$ cat src/rtl/time_entry_counter_pkg.sv
`default_nettype none
// ============================================================================
//  Module      : time_entry_counter_pkg
//  Description : Shared types and constants for the keypad-entry countdown
//                timer: controller state enum, BCD digit type, BCD constants.
//  Revision    : 1.0 - initial release
// ============================================================================
package time_entry_counter_pkg;

  // Controller states
  typedef enum logic [1:0] {
    ST_IDLE  = 2'd0,
    ST_RUN   = 2'd1,
    ST_PAUSE = 2'd2,
    ST_DONE  = 2'd3
  } state_e;

  // One BCD digit
  typedef logic [3:0] bcd_t;

  localparam bcd_t C_BCD_ZERO     = 4'd0;
  localparam bcd_t C_BCD_NINE     = 4'd9;
  localparam bcd_t C_SEC_TENS_MAX = 4'd5;

endpackage
`default_nettype wire

$ cat src/rtl/keypad_encoder.sv
`default_nettype none
// ============================================================================
//  Module      : keypad_encoder
//  Description : Combinational one-hot to BCD encoder for a 10-key pad.
//                o_valid is high only when exactly one key bit is set.
//  Revision    : 1.0 - initial release
// ============================================================================
module keypad_encoder
  import time_entry_counter_pkg::*;
(
  input  logic [9:0] i_keys,
  output bcd_t       o_digit,
  output logic       o_valid
);

  logic [3:0] w_count;

  // Count set bits and remember the index of the (last) set bit
  always_comb begin
    w_count = 4'd0;
    o_digit = C_BCD_ZERO;
    for (int i = 0; i < 10; i++) begin
      if (i_keys[i]) begin
        w_count = w_count + 4'd1;
        o_digit = 4'(i);
      end
    end
    o_valid = (w_count == 4'd1);
  end

endmodule
`default_nettype wire

$ cat src/rtl/time_entry_counter.sv
`default_nettype none
// ============================================================================
//  Module      : time_entry_counter
//  Description : Keypad-entered M:SS countdown timer. Digits shift in from
//                the right while idle; a 1 Hz tick counts down in BCD while
//                running, with a one-cycle done pulse on reaching 0:00.
//  Revision    : 1.0 - initial release
// ============================================================================
module time_entry_counter
  import time_entry_counter_pkg::*;
#(
  parameter bcd_t SEC_TENS_MAX = C_SEC_TENS_MAX
) (
  input  logic       clk,
  input  logic       reset,
  input  logic [9:0] keypad,
  input  logic       start,
  input  logic       stop,
  input  logic       clear,
  input  logic       tick,
  output logic [3:0] sec_ones,
  output logic [3:0] sec_tens,
  output logic [3:0] mins,
  output logic       running,
  output logic       done
);

  state_e     r_state;
  bcd_t       r_sec_ones;
  bcd_t       r_sec_tens;
  bcd_t       r_mins;
  logic [9:0] r_key_prev;

  state_e     w_state_nxt;
  bcd_t       w_sec_ones_nxt;
  bcd_t       w_sec_tens_nxt;
  bcd_t       w_mins_nxt;
  bcd_t       w_key_digit;
  logic       w_key_valid;
  logic       w_key_accept;
  logic       w_nonzero;

  keypad_encoder u_keypad_encoder (
    .i_keys  (keypad),
    .o_digit (w_key_digit),
    .o_valid (w_key_valid)
  );

  // A press counts only on the rising edge from an all-released keypad
  assign w_key_accept = (r_key_prev == 10'd0) && w_key_valid;
  assign w_nonzero    = (r_mins != C_BCD_ZERO) || (r_sec_tens != C_BCD_ZERO) ||
                        (r_sec_ones != C_BCD_ZERO);

  // State, digit and key-history registers
  always_ff @(posedge clk or posedge reset) begin
    if (reset) begin
      r_state    <= ST_IDLE;
      r_sec_ones <= C_BCD_ZERO;
      r_sec_tens <= C_BCD_ZERO;
      r_mins     <= C_BCD_ZERO;
      r_key_prev <= 10'd0;
    end else begin
      r_state    <= w_state_nxt;
      r_sec_ones <= w_sec_ones_nxt;
      r_sec_tens <= w_sec_tens_nxt;
      r_mins     <= w_mins_nxt;
      r_key_prev <= keypad;
    end
  end

  // Next state and next digits; clear > stop > start > tick > key, where an
  // input only takes part in a state in which it has an effect
  always_comb begin
    w_state_nxt    = r_state;
    w_sec_ones_nxt = r_sec_ones;
    w_sec_tens_nxt = r_sec_tens;
    w_mins_nxt     = r_mins;
    if (clear) begin
      w_state_nxt    = ST_IDLE;
      w_sec_ones_nxt = C_BCD_ZERO;
      w_sec_tens_nxt = C_BCD_ZERO;
      w_mins_nxt     = C_BCD_ZERO;
    end else begin
      case (r_state)
        ST_IDLE: begin
          if (start && w_nonzero) begin
            w_state_nxt = ST_RUN;
          end else if (w_key_accept) begin
            w_mins_nxt     = r_sec_tens;
            w_sec_tens_nxt = r_sec_ones;
            w_sec_ones_nxt = w_key_digit;
          end
        end
        ST_RUN: begin
          if (stop) begin
            w_state_nxt = ST_PAUSE;
          end else if (tick) begin
            if (r_sec_ones != C_BCD_ZERO) begin
              w_sec_ones_nxt = r_sec_ones - 4'd1;
            end else if (r_sec_tens != C_BCD_ZERO) begin
              w_sec_ones_nxt = C_BCD_NINE;
              w_sec_tens_nxt = r_sec_tens - 4'd1;
            end else begin
              w_sec_ones_nxt = C_BCD_NINE;
              w_sec_tens_nxt = SEC_TENS_MAX;
              w_mins_nxt     = r_mins - 4'd1;
            end
            // The only decrement that lands on 0:00 starts from 0:01
            if ((r_mins == C_BCD_ZERO) && (r_sec_tens == C_BCD_ZERO) &&
                (r_sec_ones == 4'd1)) begin
              w_state_nxt = ST_DONE;
            end
          end
        end
        ST_PAUSE: begin
          // A held stop keeps the timer paused even if start is also high
          if (!stop && start) begin
            w_state_nxt = ST_RUN;
          end
        end
        ST_DONE: begin
          w_state_nxt    = ST_IDLE;
          w_sec_ones_nxt = C_BCD_ZERO;
          w_sec_tens_nxt = C_BCD_ZERO;
          w_mins_nxt     = C_BCD_ZERO;
        end
        default: begin
          w_state_nxt = ST_IDLE;
        end
      endcase
    end
  end

  assign sec_ones = r_sec_ones;
  assign sec_tens = r_sec_tens;
  assign mins     = r_mins;
  assign running  = (r_state == ST_RUN);
  assign done     = (r_state == ST_DONE);

endmodule
`default_nettype wire

$ cat config.mk
export PLATFORM = asap7
export DESIGN_NAME = time_entry_counter
export DESIGN_NICKNAME = d
export VERILOG_FILES = /design/src/rtl/time_entry_counter_pkg.sv /design/src/rtl/keypad_encoder.sv /design/src/rtl/time_entry_counter.sv
export SDC_FILE = /design/constraint.sdc
export NUM_CORES = 1
export LEC_CHECK = 0
export BUFFER_PORTS_ARGS = -buffer_cell BUFx2_ASAP7_75t_R
export CORE_MARGIN = 1
export CORE_UTILIZATION = 35
export CORNER = TC
export DETAILED_ROUTE_END_ITERATION = 8
export PLACE_DENSITY = 0.54
export REMOVE_ABC_BUFFERS = 1
export SYNTH_ARGS = -nofsm -noshare
export SYNTH_HDL_FRONTEND = slang
export SYNTH_SLANG_ARGS = --single-unit
$ cat constraint.sdc
# times in ps, capacitances in fF
create_clock -name clk -period 500 [get_ports clk]
set_input_delay 100 -clock clk [delete_from_list [all_inputs] [get_ports clk]]
set_output_delay 100 -clock clk [all_outputs]
set_load 10 [all_outputs]
Yosys cells after proc, flatten, opt, wreduce, memory -nomap -nowiden
Index checks and enable logic that the tools add are counted.
Widths: inputs -> output; s select.
{"block": "classes", "n_eq_ne": 15, "n_reduce_logical": 20, "add_sub_neg": 12, "n_mux": 49}
{"operator": "$mux 4", "n": 31}
{"operator": "$pmux 4 s3", "n": 3}
{"operator": "$add 4x1->4 const B", "n": 8}
{"operator": "$ne 3x3->1 const B", "n": 8}
{"operator": "$mux 2", "n": 8}
{"operator": "$reduce_bool 4->1", "n": 4}
{"operator": "$mux 3", "n": 4}
{"operator": "$sub 4x1->4 const B", "n": 3}
{"operator": "$logic_not 10->1", "n": 1}
{"operator": "$eq 4x1->1 const B", "n": 2}
{"operator": "$logic_not 4->1", "n": 2}
{"operator": "$pmux 2 s4", "n": 1}
{"operator": "$reduce_and 7->1", "n": 1}
{"operator": "$reduce_and 6->1", "n": 1}
{"operator": "$logic_and 1x1->1", "n": 5}
{"operator": "$reduce_and 5->1", "n": 1}
{"operator": "$eq 2x2->1 const B", "n": 2}
{"operator": "$ne 4x3->1 const B", "n": 1}
{"operator": "$ne 4x4->1 const B", "n": 1}
{"operator": "$reduce_and 4->1", "n": 1}
{"operator": "$add 1x1->2 const B", "n": 1}
{"operator": "$eq 2x1->1 const B", "n": 1}
{"operator": "$logic_not 2->1", "n": 1}
{"operator": "$logic_or 1x1->1", "n": 2}
{"operator": "2 further kinds", "n": 3}
{"block": "word_totals", "input_bits": 16, "reg_bits": 24, "output_inout_bits": 14, "word_cells": 101}

Depth between registers and ports, before layout
Gate-level depths: netlist (run 1).
{"block": "depth", "ltp_word": 25, "mapped_depth": 8, "ltp_nobuf": 7}

By module
From an unflattened synthesis (run 1), not the netlist that was laid out.
{"block": "hier_totals", "cells_unflattened": 174, "hier_area_um2": 24.582}
{"module": "time_entry_counter", "area_per_inst_um2": 20.689, "seq_area_each_um2": 9.098, "cells_per_inst": 136, "n_inst": 1}
{"module": "keypad_encoder", "area_per_inst_um2": 3.893, "seq_area_each_um2": 0.000, "cells_per_inst": 38, "n_inst": 1}

Worst setup path after synthesis (run 1)
OpenSTA, ideal clock, no wires.
{"block": "synth_timing", "kind": "input to register", "start": "in keypad[7]", "end": "reg r_mins[1] (netlist: mins[1])", "t_arrival_ps": 329.1, "t_required_ps": 475.8, "slack_ps": 146.7, "setup_ps": 24.2, "path_stages": 8, "cell_sequence": "OR4x1 OR2x2 OA22x2 OR5x1 AO21x2 BUFx6f OA21x2 AOI21x1"}
{"block": "synth_via", "elab_chain_len": 9}
{"item": "start: declaration", "line": "time_entry_counter.sv:16", "rtl": "input logic [9:0] keypad,"}
{"item": "$mux 4 (*)", "line": "keypad_encoder.sv:23", "rtl": "if (i_keys[i]) begin"}
{"item": "$add 4x1->4", "line": "keypad_encoder.sv:24", "rtl": "w_count = w_count + 4'd1;"}
{"item": "$mux 4 (*)", "line": "keypad_encoder.sv:23"}
{"item": "$add 4x1->4", "line": "keypad_encoder.sv:24"}
{"item": "$mux 4 (*)", "line": "keypad_encoder.sv:23"}
{"item": "$eq 4x1->1 (*)", "line": "keypad_encoder.sv:28", "rtl": "o_valid = (w_count == 4'd1);"}
{"item": "$logic_and 1x1->1 (*)", "line": "time_entry_counter.sv:50", "rtl": "assign w_key_accept = (r_key_prev == 10'd0) && w_key_valid;"}
{"item": "$ne 3x3->1 (no source line) (*)"}
{"item": "$reduce_and 7->1 (no source line) (*)"}
{"item": "end signal: assignment", "line": "time_entry_counter.sv:66", "rtl": "r_mins <= w_mins_nxt;"}
{"item": "end: declaration", "line": "time_entry_counter.sv:31", "rtl": "bcd_t r_mins;"}
Every way passes the cells marked *; elsewhere a longest branch is shown, timed or not.
A chain may end at the register's enable or synchronous reset.

Worst setup path in the final report (run 1)
{"block": "layout_timing", "start": "reg r_state[0]", "end": "out running"}
{"block": "layout_via", "elab_chain_len": 1}
{"item": "start: declaration", "line": "time_entry_counter.sv:28", "rtl": "state_e r_state;"}
{"item": "start signal: assignment", "line": "time_entry_counter.sv:63", "rtl": "r_state <= w_state_nxt;"}
{"item": "$eq 2x1->1", "line": "time_entry_counter.sv:137", "rtl": "assign running = (r_state == ST_RUN);"}
{"item": "end: declaration", "line": "time_entry_counter.sv:24", "rtl": "output logic running,"}
Every way passes these cells.

==> results of run 1 <==
## cells by family (layout without fill, tap and decap cells)
| group | count (synthesis) | count (layout) | share of synthesized area |
|---|---|---|---|
| AOI/OAI and AO/OA | 57 | 57 | 0.2990 |
| xor gates and xnor gates | 7 | 7 | 0.04984 |
| buffers and inverters | 27 | 56 | 0.06006 |
| DFF | 24 | 24 | 0.3987 |
| other | 1 | 24 | 0.001917 |
| and+or+nand+nor | 47 | 47 | 0.1904 |
## layer usage
layer / up-vias / global-route usage / wire, um
M1: 661 / - / -
M2: 990 / 0.1563 / 217
M3: 82 / 0.1104 / 230
M4: 30 / 0.01419 / 29
M5: 0 / 0.02790 / 32
M6: 0 / 0 / 0
M7: - / 0 / 0
## critical path, delay by kind of cell (launching register included)
family	cells	cell delay, ps
DFF	1	102
buffers and inverters	2	83
and+or+nand+nor	1	32
## registers in the layout, indices dropped and copies added (netlist names)
signal,cells
r_state,2
r_key_prev,10
sec_ones,4
mins,4
sec_tens,4
## area by class of cell
class | count | area (um2)
Fill cell | 342 | 35.44
Inverter | 23 | 1.006
Multi-Input combinational cell | 111 | 12.31
Timing Repair Buffer | 29 | 2.114
Sequential cell | 24 | 9.098
Clock inverter | 1 | 0.07290
Clock buffer | 3 | 0.2187
Tie cell | 24 | 1.050
Tap cell | 58 | 1.691
## cell usage after synthesis, types with 2 or more instances
cell type,count,area (um2)
DFFASRHQNx1,24,9.098
INVx1,23,1.006
OA21x2,22,2.245
NOR2x1,10,0.8748
NAND2x1,9,0.7873
AOI21x1,7,0.8165
AND3x1,6,0.5249
AND2x2,5,0.4374
AND4x1,5,0.5103
AO21x1,5,0.4374
OR3x1,5,0.4374
AO32x1,4,0.4666
XNOR2x2,4,0.6415
BUFx2,3,0.2187
OA33x2,3,0.4374
OAI21x1,3,0.3499
AO221x1,2,0.2916
AOI22x1,2,0.2916
OAI22x1,2,0.2916
OR2x2,2,0.1750
OR4x1,2,0.2041
XOR2x2,2,0.3208
## stage by stage
stage	hold WS (ps)	power (uW)	setup WS, ps	instances
final	48.43	357.3	129.8	273
after CTS	47.05	358.4	131.3	273
after floorplan	76.50	293.3	141.7	182
after global routing	45.28	369.9	120.5	273
after global placement	82.30	331.9	104.5	269
after detailed placement	83.42	332.8	101.6	269
## where the power goes
part           internal (uW)  switching [uW]  total [uW]  leakage [uW]
clock                   7.13            18.9        26.0      0.000281
sequential              75.8            28.9         105       0.00418
combinational           89.2             137         227        0.0125
## worst max path at each step
stage	from	to
after floorplan	keypad[7]	mins[0]
after global placement	keypad[6]	mins[0]
after detailed placement	keypad[6]	mins[0]
after CTS	r_state[0]	running
after global routing	r_state[0]	running
final	r_state[0]	running
==> results.py, run 1 <==
metrics = {
    "worst_setup_path": {
        "cp_max_fo": 11,
        "slowest_delay_ps": 102,
        "path_class": "reg2out",
        "cp.arrival_ps": 270,
        "r2r_end": "mins[0]",
        "r2r_start": "sec_ones[0]",
        "critical_path.startpoint_type": "register",
        "crit_chain": "INVx1, AND2x2, BUFx2",
        "critPathRequiredTime_ps": 400,
        "r2r_cells": 7,
        "cp-end-kind": "output pin",
        "slowest_stage": "DFFASRHQNx1",
        "regToRegSetupSlack_ps": 150,
    },
    "min_path": {
        "holdCritPathClass": "in2reg",
        "whs_path_depth": 1,
        "min_from": "keypad[1]",
        "worstHoldEndpoint": "r_key_prev[1]",
    },
    "timing": {
        "min_period_ps": 370.2,
        "max_slew_margin": 0.3728,
        "skew_ps": 4.877,
        "drv_slew": 0,
        "rsz0062_at_grt": "no",
        "fin_setup_tns_ps": 0,
        "fmax_ghz": 2.701,
        "finalHoldViolations": 0,
        "worstMarginPinSlew_ps": 200.7,
        "setup_viol": 0,
        "finalCritPeriodShare": 0.7403,
    },
    "synth": {
        "synth_area_um2": 22.82,
        "synth_seq_cells": 24,
        "yosys_most_used_dff": "DFFASRHQNx1",
        "ys_types": 35,
        "ys_seq_area_frac": 0.3987,
        "synth_area_per_cell_um2": 0.1400,
        "async_flop_share": 1.000,
        "synth_warnings": 1,
        "synth_cells": 163,
    },
    "clocking": {
        "cts_tree": "built",
        "clock_latency_ps": 51,
        "postCtsSetupBuffers": 0,
        "clk_path_buf_depth": 2,
        "cts_resized": 0,
        "clock-root-buffer": "BUFx2",
        "clock-sinks": 24,
        "ctsHoldBuffers": 0,
        "cts_buffers": 3,
        "clk_pin_slew_ps": 46,
        "htreeDepth": 1,
    },
    "finish": {
        "final_util": 0.4374,
        "nNetsFinal": 232,
        "drive_gt1_frac": 0.3581,
        "layout_common_cells": "BUFx2, DFFASRHQNx1, TIEHIx1",
        "layout_commonest_cell": "BUFx2",
        "syn_to_final_growth_pct": 20.77,
        "antenna_cells": 0,
        "design_area_um2": 27.56,
    },
    "power": {
        "power_density_nw_per_um2": 12970,
        "irDropWorstVdd_mv": 2.456,
        "p_leak_uw": 0.01697,
    },
    "grt": {
        "grt_pass1_vias": 1649,
        "grt.overflow.total": 0,
        "grt_use_total": 0.06278,
        "grt_max_degree": 25,
        "grt_pass1_wl_um": 807,
    },
    "floorplanning": {
        "die_area_um2": 101.5,
        "core_area_um2": 63.00,
        "start_util": 0.3622,
        "ios": 30,
        "die_w_um": 10.07,
        "fp-row-count": 29,
        "die_h_um": 10.07,
    },
    "placed_design": {
        "port_buffers": 29,
        "dp_hpwl_um": 393.1,
        "place.gp.congestion": 0.5676,
        "placed_cell_area_um2": 27.26,
    },
    "routing": {
        "dr.first_iter.drc_count": 24,
        "remaining_drc_errors": 0,
        "wl_per_cell_um": 1.864,
        "dr.pass1.iters": 4,
        "avgViaCountPerCell": 6.458,
        "ant_nets": 0,
        "finalWirelength_um": 509,
        "via_count": 1763,
    },
    "outcome": {
        "run_status": "finished clean",
    },
    "run": {
        "maxCapViolCount": 0,
    },
}
Note: power is estimated with default switching activity, not from simulation.
==> inputs of run 2 (changes only) <==
==> constraint.sdc (replaced) <==
# times in ps, capacitances in fF
create_clock -name clk -period 350 [get_ports clk]
set_input_delay 70 -clock clk [delete_from_list [all_inputs] [get_ports clk]]
set_output_delay 70 -clock clk [all_outputs]
set_load 10 [all_outputs]
==> results.py, run 2 (synthesis results as in run 1) <==
metrics = {
    "clocking": {
        "postCtsSetupBuffers": 0,
        "cts_tree": "built",
        "htreeDepth": 1,
        "cts_resized": 0,
        "clock-sinks": 24,
        "clk_pin_slew_ps": 44,
        "cts_buffers": 3,
        "clock-root-buffer": "BUFx2",
        "clock_latency_ps": 51,
        "ctsHoldBuffers": 0,
        "clk_path_buf_depth": 2,
    },
    "floorplanning": {
        "ios": 30,
        "fp-row-count": 29,
        "start_util": 0.3622,
        "die_h_um": 10.07,
        "die_area_um2": 101.5,
        "die_w_um": 10.07,
        "core_area_um2": 63.00,
    },
    "routing": {
        "dr.pass1.iters": 3,
        "dr.first_iter.drc_count": 32,
        "finalWirelength_um": 533,
        "via_count": 1955,
        "wl_per_cell_um": 1.825,
        "avgViaCountPerCell": 6.695,
        "remaining_drc_errors": 0,
        "ant_nets": 0,
    },
    "timing": {
        "worstMarginPinSlew_ps": 200.1,
        "fin_setup_tns_ps": 0,
        "skew_ps": 4.794,
        "max_slew_margin": 0.3747,
        "rsz0062_at_grt": "no",
        "drv_slew": 0,
        "finalHoldViolations": 0,
        "fmax_ghz": 3.109,
        "setup_viol": 0,
        "min_period_ps": 321.6,
        "finalCritPeriodShare": 0.9190,
        "setup_ws_ps": 28.35,
    },
    "grt": {
        "grtUsagem3": 0.1232,
        "grt_max_degree": 25,
        "grt.overflow.total": 0,
        "grt_pass1_wl_um": 851,
        "grt_use_total": 0.06658,
        "top_usage_layer": "M2",
        "grt_pass1_vias": 1764,
        "gr-usage-m4": 0.01054,
        "use_m2": 0.1634,
    },
    "finish": {
        "largest_reg_flops": 10,
        "layout_commonest_cell": "BUFx2",
        "syn_to_final_growth_pct": 28.30,
        "multi_input_area_um2": 12.31,
        "n_fill_cell": 320,
        "register_area_um2": 9.098,
        "nNetsFinal": 251,
        "top_register": "r_key_prev",
        "drive_gt1_frac": 0.4103,
        "fin_cells": 292,
        "antenna_cells": 0,
        "design_area_um2": 29.28,
        "layout_common_cells": "BUFx2, DFFASRHQNx1, TIEHIx1",
    },
    "placed_design": {
        "port_buffers": 29,
        "place.gp.congestion": 0.5614,
        "place_ws_ps": 5.020,
        "dp_hpwl_um": 419.8,
        "dp_cells": 288,
        "placed_cell_area_um2": 28.99,
    },
    "outcome": {
        "run_status": "finished clean",
    },
    "power": {
        "p_leak_uw": 0.01926,
        "combPwrFrac": 0.695,
        "p_sw_frac": 0.4995,
        "seq_power_share": 0.238,
        "power_frac_clock": 0.067,
        "p_int_uw": 271.7,
        "power_density_nw_per_um2": 18540,
        "netSwitchingPower_uw": 271.2,
        "irDropWorstVdd_mv": 3.871,
    },
    "worst_setup_path": {
        "cp.buffers_inverters": 0,
        "path_class": "reg2reg",
        "critPathRequiredTime_ps": 388,
        "critical_path.startpoint_type": "register",
        "path_depth": 7,
        "cp.arrival_ps": 360,
        "slowest_stage": "DFFASRHQNx1",
        "cp_max_fo": 13,
        "crit_chain": "AND4x1, NAND2x1, OA21x2, OR5x1, AO21x2, OA21x2, AOI21x1",
        "critPathTopFamily": "compound AO/OA/AOI/OAI gates",
        "r2r_cells": 7,
        "path_common_cell": "OA21x2",
        "cp-end-kind": "register",
        "slowest_delay_ps": 78,
    },
    "run": {
        "maxCapViolCount": 0,
    },
    "min_path": {
        "whs_path_depth": 1,
        "holdCritPathClass": "in2reg",
    },
}
-- run 2: cell types whose count changed in the layout (fill, tap and decap cells not counted) --
| cell | previous run | this run |
|---|---|---|
| BUFx6f | 0 | 1 |
| BUFx3 | 0 | 18 |
-- run 2: power by group through the flow --
stage | Sequential (uW) | Clock (uW) | Combinational [uW]
after floorplan | 144 | 0 | 275
after global placement | 131 | 0 | 375
after detailed placement | 132 | 0 | 376
after CTS | 129 | 37.6 | 377
after global routing | 131 | 39.7 | 391
final | 129 | 36.6 | 377
-- run 2: final timing paths --
path	end	slack (ps)	startpoint
worst max-delay path	mins[1]	28	sec_tens[3]
worst min-delay path	r_key_prev[5]	21	keypad[5]
max in group asynchronous	r_key_prev[7]	252	reset
worst max register to register	mins[1]	28	sec_tens[3]
min in group asynchronous	sec_tens[3]	63	reset
worst min register to register	mins[2]	81	mins[2]
-- run 2: per-layer routing --
| layer | up-vias | share of wire | wire [um] |
|---|---|---|---|
| M6 | 0 | 0 | 0 |
| M7 | - | 0 | 0 |
| M1 | 699 | - | - |
| M4 | 31 | 0.060 | 32 |
| M3 | 116 | 0.47 | 248 |
| M5 | 0 | 0.058 | 31 |
| M2 | 1109 | 0.41 | 221 |
-- run 2: stage by stage --
stage,hold WS (ps),util,power [uW]
2_1_floorplan,59.62,-,419.0
3_3_place_gp,81.08,0.4601,505.6
3_5_place_dp,83.58,0.4601,508.3
4_1_cts,19.00,0.4647,543.9
5_1_grt,17.39,0.4647,562.0
6_report,20.91,0.4647,542.9
-- run 2: cell type report --
class,instances,area share
Tie cell,24,0.03586
Clock inverter,1,0.002490
Clock buffer,3,0.007470
Tap cell,58,0.05777
Timing Repair Buffer,48,0.1310
Sequential cell,24,0.3108
Multi-Input combinational cell,111,0.4203
Inverter,23,0.03436
==> inputs of run 3 (changes only) <==
--- a/config.mk
+++ b/config.mk
@@ -11,7 +11,6 @@
 export CORNER = TC
 export DETAILED_ROUTE_END_ITERATION = 8
 export PLACE_DENSITY = 0.54
-export REMOVE_ABC_BUFFERS = 1
 export SYNTH_ARGS = -nofsm -noshare
 export SYNTH_HDL_FRONTEND = slang
 export SYNTH_SLANG_ARGS = --single-unit
==> results.py, run 3 (synthesis results as in run 1) <==
metrics = {
    "finish": {
        "n_fill_cell": 350,
        "syn_to_final_growth_pct": 28.05,
        "antenna_cells": 0,
        "design_area_um2": 29.22,
        "top_register": "r_key_prev",
        "multi_input_area_um2": 12.31,
        "nNetsFinal": 251,
        "final_util": 0.4638,
        "drive_gt1_frac": 0.4103,
        "layout_commonest_cell": "BUFx2",
        "register_area_um2": 9.098,
        "layout_common_cells": "BUFx2, DFFASRHQNx1, TIEHIx1",
        "largest_reg_flops": 10,
    },
    "timing": {
        "setup_ws_ps": 27.12,
        "finalCritPeriodShare": 0.9225,
        "max_slew_margin": 0.3561,
        "setup_viol": 0,
        "holdWs_ps": 20.59,
        "finalHoldViolations": 0,
        "fmax_ghz": 3.097,
        "rsz0062_at_grt": "no",
        "skew_ps": 5.784,
        "drv_slew": 0,
        "min_period_ps": 322.9,
        "fin_setup_tns_ps": 0,
        "worstMarginPinSlew_ps": 206.1,
    },
    "placed_design": {
        "dp_hpwl_um": 423.5,
        "place_ws_ps": 8.733,
        "place.gp.congestion": 0.5415,
        "port_buffers": 29,
        "placed_cell_area_um2": 28.93,
    },
    "worst_setup_path": {
        "critPathRequiredTime_ps": 383,
        "critical_path.startpoint_type": "register",
        "slowest_stage": "DFFASRHQNx1",
        "cp-end-kind": "register",
        "path_common_cell": "OA21x2",
        "cp_max_fo": 13,
        "crit_chain": "AND4x1, NAND2x1, OA21x2, OR5x1, AO21x2, OA21x2, AOI21x1",
        "regToRegSetupSlack_ps": 27,
        "path_class": "reg2reg",
        "slowest_delay_ps": 77,
        "cp.arrival_ps": 356,
    },
    "floorplanning": {
        "die_w_um": 10.07,
        "fp-row-count": 29,
        "ios": 30,
        "core_area_um2": 63.00,
        "die_h_um": 10.07,
        "die_area_um2": 101.5,
        "start_util": 0.3622,
    },
    "outcome": {
        "run_status": "finished clean",
    },
    "clocking": {
        "ctsHoldBuffers": 0,
        "htreeDepth": 1,
        "cts_tree": "built",
        "clock-root-buffer": "BUFx2",
        "clock-sinks": 24,
        "cts_resized": 0,
        "clk_path_buf_depth": 2,
        "postCtsSetupBuffers": 0,
        "clock_latency_ps": 51,
        "cts_buffers": 3,
        "clk_pin_slew_ps": 45,
    },
    "grt": {
        "grt_max_degree": 25,
        "grt_pass1_wl_um": 829,
        "grt.overflow.total": 0,
        "grt_use_total": 0.06459,
        "grt_pass1_vias": 1771,
    },
    "power": {
        "p_leak_uw": 0.01915,
        "power_density_nw_per_um2": 18520,
        "irDropWorstVdd_mv": 3.999,
    },
    "min_path": {
        "holdCritPathClass": "in2reg",
    },
    "routing": {
        "dr.pass1.iters": 3,
        "wl_per_cell_um": 1.750,
        "avgViaCountPerCell": 6.229,
        "via_count": 1819,
        "finalWirelength_um": 511,
        "remaining_drc_errors": 0,
        "dr.first_iter.drc_count": 42,
        "ant_nets": 0,
    },
    "run": {
        "maxCapViolCount": 0,
    },
}
run 3: cell types whose count changed in the layout (fill, tap and decap cells not counted):
| cell | change |
|---|---|
| BUFx6f | -1 |
| BUFx3 | +1 |
run 3: path summary, 6_finish.rpt:
check / from / endpoint / cells past startpoint
setup / recovery: sec_tens[3] / mins[1] / 7
min in group asynchronous: reset / mins[2] / 2
hold reg to reg: sec_tens[3] / sec_tens[3] / 2
hold / removal: keypad[3] / r_key_prev[3] / 1
setup reg to reg: sec_tens[3] / mins[1] / 7
max in group asynchronous: reset / r_key_prev[6] / 2
run 3: cell type report:
type	count	area share
Multi-Input combinational cell	111	0.4212
Clock buffer	3	0.007485
Inverter	23	0.03443
Clock inverter	1	0.002495
Sequential cell	24	0.3114
Tap cell	58	0.05788
Timing Repair Buffer	48	0.1292
Tie cell	24	0.03593
run 3: through the flow:
step / std cells / total power, uW
2_1_floorplan: 186 / 427.5
3_3_place_gp: 288 / 504.9
3_5_place_dp: 288 / 508.0
4_1_cts: 292 / 543.7
5_1_grt: 292 / 559.9
6_report: 292 / 541.1
run 3: metal layers:
metal  vias up  share of wire  wire length [um]  track usage
M7           -              0                 0            0
M6           0              0                 0            0
M5           0          0.027                14      0.01902
M4          16          0.067                34      0.01906
M3          72           0.51               262       0.1388
M2        1032           0.39               199       0.1354
M1         699              -                 -            -
run 3: critical path, delay by kind of cell, from the launching register on:
| family | cells | cell delay, ps |
|---|---|---|
| compound gates | 4 | 116 |
| simple gates | 3 | 109 |
| flops | 1 | 77 |
run 3: power breakdown:
group	internal, uW	leakage, uW	switching [uW]
Sequential	108	0.00418	20.9
Combinational	153	0.0147	222
Clock	10.2	0.000281	26.3
